`src/rtl/glb_ring_end.sv`:
```
// glb_ring_end: terminates the processor/config rings at the east end.
// Reads return UNMAPPED_DATA after RD_LAT cycles, writes are dropped, and the
// stream return is tied to zero.
// Optional build macro GLB_RING_END_ERR_CNT_EN adds saturating error counters
// and a one-shot error interrupt; without it those outputs are tied to zero.
module glb_ring_end #(
  parameter int unsigned       NUM_CH        = 4,
  parameter int unsigned       ADDR_W        = 22,
  parameter int unsigned       DATA_W        = 64,
  parameter int unsigned       RD_LAT        = 2,
  parameter logic [DATA_W-1:0] UNMAPPED_DATA = '1,
  parameter int unsigned       STRM_W        = 64
) (
  input  logic                     clk,
  input  logic                     reset,
  input  logic [NUM_CH-1:0]        proc_wr_en_w2e_wsti,
  input  logic [NUM_CH-1:0]        proc_rd_en_w2e_wsti,
  input  logic [NUM_CH*ADDR_W-1:0] proc_rd_addr_w2e_wsti,
  output logic [NUM_CH*DATA_W-1:0] proc_rd_data_e2w_wsto,
  output logic [NUM_CH-1:0]        proc_rd_data_valid_e2w_wsto,
  output logic [STRM_W-1:0]        strm_packet_e2w_wsto,
  input  logic                     cfg_rd_en_wsti,
  input  logic                     cfg_wr_en_wsti,
  output logic [31:0]              cfg_rd_data_wsto,
  output logic                     cfg_rd_data_valid_wsto,
  input  logic                     err_clr,
  output logic [15:0]              err_wr_cnt,
  output logic [15:0]              err_rd_cnt,
  output logic                     err_irq
);

  localparam int unsigned CFG_W = 32;
  localparam int unsigned CNT_W = 16;

  logic [NUM_CH-1:0]        vld_next_c;
  logic [NUM_CH-1:0]        rd_vld_q;
  logic [NUM_CH*DATA_W-1:0] rd_data_q;
  logic                     cfg_vld_q;
  logic [CFG_W-1:0]         cfg_data_q;

  // Address and config writes carry no information at the ring end.
  logic unused_inputs;
  assign unused_inputs = ^{proc_rd_addr_w2e_wsti, cfg_wr_en_wsti};

  // Delay line for read requests; vld_next_c is the valid due next cycle.
  if (RD_LAT == 1) begin : g_lat1
    assign vld_next_c = proc_rd_en_w2e_wsti;
  end else begin : g_latn
    logic [NUM_CH-1:0] stage_q [RD_LAT-1];

    // Shift requests through RD_LAT-1 stages before the output flop.
    always_ff @(posedge clk) begin
      if (reset) begin
        for (int i = 0; i < int'(RD_LAT) - 1; i++) stage_q[i] <= '0;
      end else begin
        stage_q[0] <= proc_rd_en_w2e_wsti;
        for (int i = 1; i < int'(RD_LAT) - 1; i++) stage_q[i] <= stage_q[i-1];
      end
    end

    assign vld_next_c = stage_q[RD_LAT-2];
  end

  // Registered read return: valid plus UNMAPPED_DATA, zero when idle.
  always_ff @(posedge clk) begin
    if (reset) begin
      rd_vld_q  <= '0;
      rd_data_q <= '0;
    end else begin
      rd_vld_q <= vld_next_c;
      for (int ch = 0; ch < int'(NUM_CH); ch++) begin
        rd_data_q[ch*DATA_W +: DATA_W] <= vld_next_c[ch] ? UNMAPPED_DATA : '0;
      end
    end
  end

  // Config read return one cycle after the request.
  always_ff @(posedge clk) begin
    if (reset) begin
      cfg_vld_q  <= 1'b0;
      cfg_data_q <= '0;
    end else begin
      cfg_vld_q  <= cfg_rd_en_wsti;
      cfg_data_q <= cfg_rd_en_wsti ? CFG_W'(UNMAPPED_DATA) : '0;
    end
  end

  assign proc_rd_data_valid_e2w_wsto = rd_vld_q;
  assign proc_rd_data_e2w_wsto       = rd_data_q;
  assign cfg_rd_data_valid_wsto      = cfg_vld_q;
  assign cfg_rd_data_wsto            = cfg_data_q;
  assign strm_packet_e2w_wsto        = '0;

`ifdef GLB_RING_END_ERR_CNT_EN
  typedef enum logic {ST_IDLE, ST_ERR} err_state_e;

  err_state_e       state_q, state_d;
  logic             irq_q, irq_d;
  logic [CNT_W-1:0] wr_cnt_q, wr_cnt_d;
  logic [CNT_W-1:0] rd_cnt_q, rd_cnt_d;
  logic [31:0]      wr_inc_c, rd_inc_c;
  logic             event_c;

  function automatic logic [31:0] popcount(input logic [NUM_CH-1:0] v);
    logic [31:0] n;
    n = '0;
    for (int i = 0; i < int'(NUM_CH); i++) n = n + 32'(v[i]);
    return n;
  endfunction

  // Adds without wrapping; anything past the top clamps to all-ones.
  function automatic logic [CNT_W-1:0] sat_add(input logic [CNT_W-1:0] a,
                                               input logic [31:0] inc);
    logic [32:0] s;
    s = 33'(a) + 33'(inc);
    return (s > 33'({CNT_W{1'b1}})) ? {CNT_W{1'b1}} : CNT_W'(s);
  endfunction

  assign wr_inc_c = popcount(proc_wr_en_w2e_wsti);
  assign rd_inc_c = popcount(proc_rd_en_w2e_wsti) + 32'(cfg_rd_en_wsti);
  assign event_c  = (|proc_wr_en_w2e_wsti) | (|proc_rd_en_w2e_wsti) | cfg_rd_en_wsti;

  // Next-state for counters and error FSM; a clear overrides same-cycle events.
  always_comb begin
    state_d  = state_q;
    irq_d    = 1'b0;
    wr_cnt_d = wr_cnt_q;
    rd_cnt_d = rd_cnt_q;
    if (err_clr) begin
      state_d  = ST_IDLE;
      wr_cnt_d = '0;
      rd_cnt_d = '0;
    end else begin
      wr_cnt_d = sat_add(wr_cnt_q, wr_inc_c);
      rd_cnt_d = sat_add(rd_cnt_q, rd_inc_c);
      case (state_q)
        ST_IDLE: begin
          if (event_c) begin
            state_d = ST_ERR;
            irq_d   = 1'b1;
          end
        end
        ST_ERR:  state_d = ST_ERR;
        default: state_d = ST_IDLE;
      endcase
    end
  end

  // Error state, counter and interrupt registers.
  always_ff @(posedge clk) begin
    if (reset) begin
      state_q  <= ST_IDLE;
      irq_q    <= 1'b0;
      wr_cnt_q <= '0;
      rd_cnt_q <= '0;
    end else begin
      state_q  <= state_d;
      irq_q    <= irq_d;
      wr_cnt_q <= wr_cnt_d;
      rd_cnt_q <= rd_cnt_d;
    end
  end

  assign err_wr_cnt = wr_cnt_q;
  assign err_rd_cnt = rd_cnt_q;
  assign err_irq    = irq_q;
`else
  logic unused_err_clr;
  assign unused_err_clr = err_clr;

  assign err_wr_cnt = '0;
  assign err_rd_cnt = '0;
  assign err_irq    = 1'b0;
`endif

endmodule
```
`config.mk`:
```
export PLATFORM = ihp-sg13g2
export DESIGN_NAME = glb_ring_end
export DESIGN_NICKNAME = d
export VERILOG_FILES = /design/src/rtl/glb_ring_end.sv
export SDC_FILE = /design/constraint.sdc
export NUM_CORES = 1
export LEC_CHECK = 0
export BUFFER_PORTS_ARGS = -buffer_cell sg13g2_buf_2
export CAP_MARGIN = 10
export CELL_PAD_IN_SITES_DETAIL_PLACEMENT = 0
export CELL_PAD_IN_SITES_GLOBAL_PLACEMENT = 1
export CORE_MARGIN = 25
export CORE_UTILIZATION = 13
export CTS_CLUSTER_SIZE = 6
export DETAILED_ROUTE_END_ITERATION = 10
export GPL_TIMING_DRIVEN = 0
export HOLD_SLACK_MARGIN = 0.06
export PLACE_DENSITY = 0.79
export SETUP_SLACK_MARGIN = 0.3
export SKIP_LAST_GASP = 1
export SLEW_MARGIN = 20
export SYNTH_ARGS = -nofsm -noshare
export SYNTH_HDL_FRONTEND = slang
export SYNTH_SLANG_ARGS = --single-unit
```
`constraint.sdc`:
```
create_clock -name clk -period 1.2 [get_ports clk]
set_input_delay 0.3 -clock clk [delete_from_list [all_inputs] [get_ports clk]]
set_output_delay 0.3 -clock clk [all_outputs]
set_load 0.01 [all_outputs]
```
==> results.py, run 1 <==
metrics = {
    "worst_setup_path": {
        "required_ns": 0.90,
        "reg2reg_depth": 1,
        "end_kind": "output pin",
        "crit_type": "reg2out",
        "cp-start-kind": "flip-flop",
        "path_cells": "buf_8, buf_16, buf_16, buf_1, buf_8, buf_8",
        "max_stage_delay_ns": 0.20,
        "path_max_fanout": 8,
        "r2r_end": "proc_rd_data_e2w_wsto[254]",
        "r2r_start": "g_latn.stage_q[0][3]",
        "crit_top_cell": "buf_8",
        "r2r_setup_slack_ns": 0.83,
        "crit_slowest_cell": "dfrbpq_2",
        "crit_arrival_ns": 0.83,
    },
    "worst_hold_path": {
        "min-delay-start": "g_latn.stage_q[0][1]",
        "hold_depth": 1,
        "min_to": "proc_rd_data_valid_e2w_wsto[1]",
        "hp-class": "reg2reg",
    },
    "sta": {
        "rsz0062_at_grt": "true",
        "post-route-period-util_pct": 93.9,
        "maxSlewHeadroom_pct": 94.1,
        "worst_slew_pin_slew_ns": 0.148,
        "period_needed_ns": 1.13,
        "finalHoldViolations": 0,
        "setup_viol_count_final": 0,
        "drv_fanout": 0,
        "fmax_mhz": 887,
        "finClkSkew_ns": 0.0000665,
        "holdWs_ns": 0.255,
        "finalMaxSlewViolations": 0,
    },
    "final_layout": {
        "multi_input_area_um2": 81.6,
        "nNetsFinal": 998,
        "ff_latch_area_um2": 450,
        "layout-drive-gt1-share_pct": 45.3,
        "stdcell_count": 896,
        "syn_to_final_growth_pct": 223,
        "nFillCells": 1514,
        "diodes": 0,
        "final_area_mm2": 0.0107,
        "post-route-util_pct": 43.5,
    },
    "placed_design": {
        "dpl.hpwl_um": 18300,
        "dp_cells": 858,
        "placed_area_mm2": 0.00717,
        "io_buffers": 299,
        "gp_congestion": 0.598,
    },
    "floorplan": {
        "tapCellCount": 0,
        "die_area_mm2": 0.0441,
        "io_pins": 491,
        "core_mm2": 0.0247,
        "die_w_um": 210,
        "start_util_pct": 13.5,
        "row_count": 41,
        "die_h_um": 210,
    },
    "global_route": {
        "grt_overflow_total": 0,
        "grt_pass1_vias": 2812,
        "grt_usage_pct": 5.98,
        "antenna_found_initial": 0,
        "grt_pass1_wl_um": 28000,
        "grt_max_degree": 9,
    },
    "routing": {
        "viasPerCell": 3.57,
        "drtIter0Drc": 151,
        "via_count": 3203,
        "wl_per_cell_um": 27.6,
        "wl_metal2_um": 13900,
        "drc": 0,
        "ant_nets": 0,
        "dr.pass1.iters": 4,
        "drt_wl_total_um": 24800,
        "wl_metal3_um": 10600,
        "wl_metal4_um": 233,
    },
    "clocking": {
        "insertion_delay_ns": 0.12,
        "clk_pin_slew_ns": 0.02,
        "cts.sinks": 9,
        "cts_tree": "built",
        "htreeDepth": 1,
        "numCtsBuffers": 3,
        "clockBufferDepth": 2,
        "root_buffer": "buf_8",
    },
    "yosys": {
        "syn-instance-count": 405,
        "ys_seq_elements": 9,
        "netlist_area_mm2": 0.00333,
        "ys_types": 5,
        "syn_area_per_cell_um2": 8.23,
        "synth-seq-area-share_pct": 13.2,
        "ys_warn_count": 1,
    },
    "power": {
        "max-vdd-ir-drop_mv": 2.72,
        "power_leakage_nw": 1040,
        "p_per_area_mw_per_mm2": 185,
        "total_power_mw": 1.99,
    },
    "run": {
        "maxCapViolations": 0,
    },
    "run_status": {
        "status": "finished, final reports clean",
    },
}
## flip-flops by register name, indices dropped and copies added, names as in the netlist
name and flops:
g_latn.stage_q 4, proc_rd_data_valid_e2w_wsto 3, cfg_rd_data_wsto 1, proc_rd_data_e2w_wsto 1
## metrics by stage
stage | setup WS [ns] | TNS, ns
floorplan | 0.357 | 0
global placement | 0.140 | 0
detailed placement | -0.0542 | -0.982
CTS | 0.108 | 0
global route | 0.0378 | 0
finish | 0.0731 | 0
## cells by family after synthesis
logic type | synth area share [%]
other | 0.436
buffers and inverters | 83.9
flip-flops | 13.2
AND/OR/NAND/NOR | 2.45
## power by group
group	internal [mW]	switching [mW]	total [mW]
registers	0.423	0.00507	0.428
clock network	0.186	0.0754	0.262
logic	0.763	0.535	1.30
## layout by cell type (no fill, tap or decap), drive strengths merged
cell type	Yosys	final
buf	385	771
tielo	1	97
nor2b	9	9
tiehi	1	9
dfrbpq	9	9
inv	0	1
## worst max-delay path, delay by kind of cell, from the launching register on
kind | cells | cell delay (ns)
buf+inv | 6 | 0.50
flops | 1 | 0.20
## synthesized netlist by cell type, drive strengths merged
master	number	area [um^2]
buf	385	2790
dfrbpq	9	441
nor2b	9	81.6
tiehi	1	7.26
tielo	1	7.26
## how the worst max path moves through the flow
stage	start	to	slack [ns]	depth (start not counted)
6_report	proc_rd_data_valid_e2w_wsto[0]	proc_rd_data_e2w_wsto[6]	0.07	6
5_1_grt	proc_rd_data_valid_e2w_wsto[0]	proc_rd_data_e2w_wsto[6]	0.04	6
4_1_cts	proc_rd_data_e2w_wsto[254]	proc_rd_data_e2w_wsto[202]	0.11	5
3_5_place_dp	proc_rd_data_valid_e2w_wsto[2]	proc_rd_data_e2w_wsto[160]	-0.05	6
3_3_place_gp	proc_rd_data_valid_e2w_wsto[1]	proc_rd_data_e2w_wsto[67]	0.14	2
2_1_floorplan	proc_rd_data_valid_e2w_wsto[1]	proc_rd_data_e2w_wsto[100]	0.36	1
## timing repair
item / 4_1_cts / 5_1_grt
setup buffers: 20 / 14
gates cloned: 0 / 0
pin swaps: 0 / 0
hold buffers: 0 / 0
setup endpoints to repair: 291 / 293
gates resized for setup: 153 / 128
## area by class of cell
class                           count  share of cell area, %
Timing Repair Buffer              383                   55.3
Buffer                            385                   31.9
Tie cell                          106                   7.16
Sequential cell                     9                   4.19
Multi-Input combinational cell      9                  0.760
Clock buffer                        3                  0.658
Clock inverter                      1                 0.0506
## metal layers
layer,vias to the layer above,GRT usage (%),share of wire [%]
Metal1,1719,-,-
Metal2,1444,14.8,56
Metal3,40,9.66,43
Metal4,0,0,0.94
Metal5,-,0,0
Note: power is estimated with default switching activity, not from simulation.
==> run 2, diff against run 1 <==
ABC_AREA = 1   (was not set)
PLACE_DENSITY = 0.77   (was 0.79)
==> results.py, run 2 <==
metrics = {
    "run_status": {
        "status": "finished, final reports clean",
    },
    "final_layout": {
        "final_cell_mix": "buf_1 (376), buf_2 (291), tielo (97)",
        "layout_commonest_cell": "buf_1",
        "final_area_mm2": 0.0100,
        "top_register": "g_latn.stage_q",
        "syn_to_final_growth_pct": 192,
        "post-route-util_pct": 39.0,
        "diodes": 0,
        "stdcell_count": 897,
        "layout-drive-gt1-share_pct": 44.6,
        "largest_reg_flops": 4,
        "nNetsFinal": 999,
        "nFillCells": 1642,
    },
    "yosys": {
        "netlist_top_cells_count": "buf_1 (385), dfrbpq_1 (9), inv_1 (9), nor2_2 (9)",
        "yosysMostFrequentCell": "buf_1",
        "yosysTopAreaCell": "buf_1",
        "syn_area_per_cell_um2": 8.29,
        "yosys.area.top_type_share_pct": 81.2,
        "synth-seq-area-share_pct": 12.8,
        "ys_types": 7,
        "synth_area_leaders": "buf_1 (81%), dfrbpq_1 (13%), nor2_2 (2.8%), inv_1 (1.4%), buf_16 (1.3%)",
        "netlist_area_mm2": 0.00344,
        "ys_warn_count": 1,
        "ys_seq_elements": 9,
        "yosys_most_used_dff": "dfrbpq_1",
        "syn-instance-count": 415,
    },
    "worst_setup_path": {
        "cp-start-kind": "flip-flop",
        "crit_slowest_cell": "dfrbpq_2",
        "crit_top_cell": "buf_16",
        "required_ns": 0.90,
        "crit_buf_inv": 6,
        "crit_type": "reg2out",
        "critPathTopFamily": "buffers and inverters",
        "end_kind": "output pin",
        "reg2reg_depth": 2,
        "max_stage_delay_ns": 0.18,
        "crit_arrival_ns": 0.79,
        "path_max_fanout": 8,
        "worst-path-stages": 6,
        "path_cells": "buf_8, buf_16, buf_16, buf_16, buf_1, buf_2",
    },
    "power": {
        "comb_power_share_pct": 62.6,
        "p_seq_share_pct": 23.0,
        "power_leakage_nw": 1120,
        "p_per_area_mw_per_mm2": 185,
        "p_clk_share_pct": 14.4,
        "max-vdd-ir-drop_mv": 2.58,
        "p_sw_share_pct": 31.4,
        "p_int_mw": 1.28,
        "p_switching_mw": 0.585,
    },
    "routing": {
        "ant_nets": 0,
        "drt_wl_total_um": 22300,
        "dr.pass1.iters": 4,
        "via_count": 3030,
        "wl_per_cell_um": 24.9,
        "drtIter0Drc": 189,
        "viasPerCell": 3.38,
        "drc": 0,
    },
    "global_route": {
        "grt_usage_pct": 5.67,
        "grt_overflow_total": 0,
        "grt_max_degree": 9,
        "grt_pass1_vias": 2899,
        "antenna_found_initial": 0,
        "grt_pass1_wl_um": 27200,
    },
    "placed_design": {
        "io_buffers": 298,
        "gp_congestion": 0.621,
        "dp_cells": 868,
        "dpl.hpwl_um": 18100,
        "place_ws_ns": -0.145,
        "placed_area_mm2": 0.00728,
    },
    "clocking": {
        "cts.sinks": 9,
        "clockBufferDepth": 2,
        "htreeDepth": 1,
        "cts_tree": "built",
        "clk_pin_slew_ns": 0.02,
        "numCtsBuffers": 3,
        "insertion_delay_ns": 0.12,
        "root_buffer": "buf_8",
    },
    "sta": {
        "layout_setup_ws_ns": 0.106,
        "worst_slew_pin_slew_ns": 0.269,
        "finalMaxSlewViolations": 0,
        "setup_viol_count_final": 0,
        "rsz0062_at_grt": "true",
        "drv_fanout": 0,
        "fmax_mhz": 914,
        "maxSlewHeadroom_pct": 89.3,
        "period_needed_ns": 1.09,
        "finalHoldViolations": 0,
        "post-route-period-util_pct": 91.2,
        "finClkSkew_ns": 0.0000418,
    },
    "floorplan": {
        "tapCellCount": 0,
        "die_h_um": 213,
        "start_util_pct": 13.4,
        "die_area_mm2": 0.0452,
        "die_w_um": 213,
        "row_count": 42,
        "core_mm2": 0.0258,
        "io_pins": 491,
    },
    "worst_hold_path": {
        "hp-class": "reg2reg",
        "hold_depth": 2,
    },
    "run": {
        "maxCapViolations": 0,
    },
}
[run 2: cell count changes after synthesis, sizes merged]
cell,previous run,this run
nor2,0,9
inv,0,9
buf,385,386
nor2b,9,0
[run 2: timing repair]
| action | in CTS | in global routing |
|---|---|---|
| hold buffers | 0 | 0 |
| setup buffers | 16 | 9 |
| endpoints found under the setup margin | 284 | 292 |
| hold endpoints to repair | 0 | 0 |
| resized for setup | 158 | 68 |
[run 2: layer usage]
| layer | global-route usage, % | part of all wire, % | wire (um) |
|---|---|---|---|
| Metal3 | 8.68 | 41 | 9190 |
| Metal2 | 14.6 | 58 | 12900 |
| Metal5 | 0 | 0.18 | 41 |
| Metal4 | 0 | 0.77 | 172 |
[run 2: worst paths after layout]
check,startpoint,to,slack (ns)
max,proc_rd_data_valid_e2w_wsto[1],proc_rd_data_e2w_wsto[94],0.11
min reg2reg,g_latn.stage_q[0][1],proc_rd_data_valid_e2w_wsto[1],0.26
max reg2reg,g_latn.stage_q[0][0],proc_rd_data_valid_e2w_wsto[0],0.84
min,g_latn.stage_q[0][1],proc_rd_data_valid_e2w_wsto[1],0.26
[run 2: layout make-up]
class / instances / area [um^2] / area share, %
timing repair buffer: 374 / 5500 / 54.8
tie: 106 / 769 / 7.66
clock buffer: 3 / 70.8 / 0.704
buffer: 386 / 3100 / 30.9
inverter: 9 / 49.0 / 0.488
sequential: 9 / 448 / 4.46
clock inverter: 1 / 5.44 / 0.0542
multi-input combinational: 9 / 98.0 / 0.975
[run 2: logic make-up after synthesis]
| group | Yosys count | share of synthesized area [%] |
|---|---|---|
| flip-flops | 9 | 12.8 |
| AND/OR/NAND/NOR | 9 | 2.85 |
| other | 2 | 0.422 |
| buffers and inverters | 395 | 83.9 |
[run 2: stage by stage]
| step | hold slack, ns | setup TNS (ns) | power (mW) |
|---|---|---|---|
| 2_1_floorplan | 0.244 | 0 | 0.841 |
| 3_3_place_gp | 0.247 | 0 | 1.19 |
| 3_5_place_dp | 0.250 | -1.62 | 1.21 |
| 4_1_cts | 0.258 | 0 | 1.72 |
| 5_1_grt | 0.265 | 0 | 1.97 |
| 6_report | 0.256 | 0 | 1.86 |
[run 2: power groups by stage]
stage	clock, mW	sequential [mW]	combinational, mW
after floorplan	0	0.459	0.382
after global placement	0	0.471	0.716
after detailed placement	0	0.429	0.778
after CTS	0.278	0.429	1.01
after global routing	0.292	0.430	1.25
final	0.268	0.429	1.17
[run 2: worst reg2reg max path, delay by kind of cell (launching register included)]
kind                   cells  stage delay [ns]
DFF                        1             0.17
and+or+nand+nor            1             0.04
buffers and inverters      1             0.03
==> run 3, diff against run 2 <==
CORE_MARGIN = not set   (was 25)
PLACE_DENSITY = 0.89   (was 0.77)
==> results.py, run 3 (synthesized netlist as in run 2, its figures left out) <==
metrics = {
    "final_layout": {
        "largest_reg_flops": 4,
        "syn_to_final_growth_pct": 177,
        "layout-drive-gt1-share_pct": 43.0,
        "layout_commonest_cell": "buf_1",
        "nNetsFinal": 992,
        "diodes": 0,
        "final_cell_mix": "buf_1 (387), buf_2 (292), tielo (97)",
        "nFillCells": 1727,
        "top_register": "g_latn.stage_q",
    },
    "routing": {
        "via_count": 2828,
        "dr.pass1.iters": 4,
        "drc": 0,
        "viasPerCell": 3.18,
        "wl_per_cell_um": 20.0,
        "wl_metal4_um": 84,
        "drtIter0Drc": 83,
        "top_layer_used": "Metal4",
        "ant_nets": 0,
        "drt_wl_total_um": 17800,
        "wl_metal2_um": 10300,
        "wl_metal3_um": 7360,
    },
    "floorplan": {
        "die_w_um": 198,
        "start_util_pct": 13.4,
        "die_area_mm2": 0.0391,
        "row_count": 42,
        "tapCellCount": 0,
        "die_h_um": 198,
        "core_mm2": 0.0258,
        "io_pins": 491,
    },
    "clocking": {
        "clk_pin_slew_ns": 0.02,
        "cts_tree": "built",
        "cts_hold_buffers": 0,
        "root_buffer": "buf_8",
        "clockBufferDepth": 2,
        "insertion_delay_ns": 0.12,
        "cts.sinks": 9,
        "numCtsBuffers": 3,
        "htreeDepth": 1,
    },
    "placed_design": {
        "gp_congestion": 0.595,
        "dpl.hpwl_um": 14900,
        "place_ws_ns": -0.154,
        "io_buffers": 298,
    },
    "worst_setup_path": {
        "crit_buf_inv": 7,
        "path_max_fanout": 8,
        "end_kind": "output pin",
        "path_cells": "buf_8, buf_16, buf_16, buf_16, buf_16, buf_1, buf_2",
        "crit_slowest_cell": "dfrbpq_2",
        "crit_arrival_ns": 0.83,
        "max_stage_delay_ns": 0.19,
        "cp-start-kind": "flip-flop",
        "required_ns": 0.90,
        "crit_top_cell": "buf_16",
        "crit_type": "reg2out",
        "critPathTopFamily": "buffers and inverters",
    },
    "run": {
        "maxCapViolations": 0,
    },
    "sta": {
        "post-route-period-util_pct": 94.1,
        "tns_ns": 0,
        "finClkSkew_ns": 0.000185,
        "rsz0062_at_grt": "true",
        "finalMaxSlewViolations": 0,
        "worst_slew_pin_slew_ns": 0.251,
        "maxSlewHeadroom_pct": 90.0,
        "layout_setup_ws_ns": 0.0711,
        "finalHoldViolations": 0,
        "fmax_mhz": 886,
        "drv_fanout": 0,
        "period_needed_ns": 1.13,
        "setup_viol_count_final": 0,
    },
    "worst_hold_path": {
        "hp-class": "reg2reg",
    },
    "global_route": {
        "antenna_found_initial": 0,
        "grt_usage_pct": 5.41,
        "grt_pass1_vias": 2734,
        "grt_overflow_total": 0,
        "grt_pass1_wl_um": 23700,
        "grt_max_degree": 9,
    },
    "power": {
        "total_power_mw": 1.76,
        "power_leakage_nw": 1130,
        "p_per_area_mw_per_mm2": 185,
        "max-vdd-ir-drop_mv": 2.04,
    },
    "run_status": {
        "status": "finished, final reports clean",
    },
}
## run 3: changes by cell type in the layout (fill, tap and decap cells not counted), sizes merged
cell | previous run | this run
buf | 763 | 756
## run 3: tightest hold or removal path, delay by kind of cell, from the launching register on
| family | cells | cell delay [ns] |
|---|---|---|
| buf+inv | 1 | 0.04 |
| simple gates | 1 | 0.03 |
| flops | 1 | 0.16 |
## run 3: repair_timing
item                       CTS  global route
setup endpoints to repair  278           284
gates resized for setup    155            31
setup buffers               14             6
## run 3: power breakdown
group          switching (mW)  internal, mW
Combinational           0.458         0.617
Sequential            0.00532         0.423
Clock                  0.0731         0.186
Total                   0.537          1.23
## run 3: per-stage QoR
stage,util (%),hold slack (ns),instances,instance area [um^2]
after floorplan,-,0.244,519,4200
after global placement,26.8,0.247,817,6910
after detailed placement,28.2,0.249,866,7260
after CTS,35.3,0.256,884,9080
after global routing,37.1,0.268,890,9550
final,37.1,0.254,890,9550
## run 3: cell type report
class | count | area (um^2) | share of cell area [%]
timing repair buffer | 367 | 5180 | 54.3
buffer | 386 | 2930 | 30.6
tie | 106 | 769 | 8.05
sequential | 9 | 450 | 4.71
multi-input combinational | 9 | 98.0 | 1.03
clock buffer | 3 | 70.8 | 0.741
inverter | 9 | 49.0 | 0.513
clock inverter | 1 | 5.44 | 0.0570
## run 3: layer usage
metal	GRT usage, %	up-vias
Metal4	0	0
Metal2	14.4	1101
Metal1	-	1713
Metal3	7.98	14
Metal5	0	-
## run 3: worst paths after layout
kind	from	endpoint	slack (ns)	cells after the start
setup / recovery	proc_rd_data_valid_e2w_wsto[1]	proc_rd_data_e2w_wsto[98]	0.07	7
hold / removal	g_latn.stage_q[0][2]	proc_rd_data_valid_e2w_wsto[2]	0.25	2
setup reg to reg	g_latn.stage_q[0][0]	proc_rd_data_valid_e2w_wsto[0]	0.84	2
hold reg to reg	g_latn.stage_q[0][2]	proc_rd_data_valid_e2w_wsto[2]	0.25	2
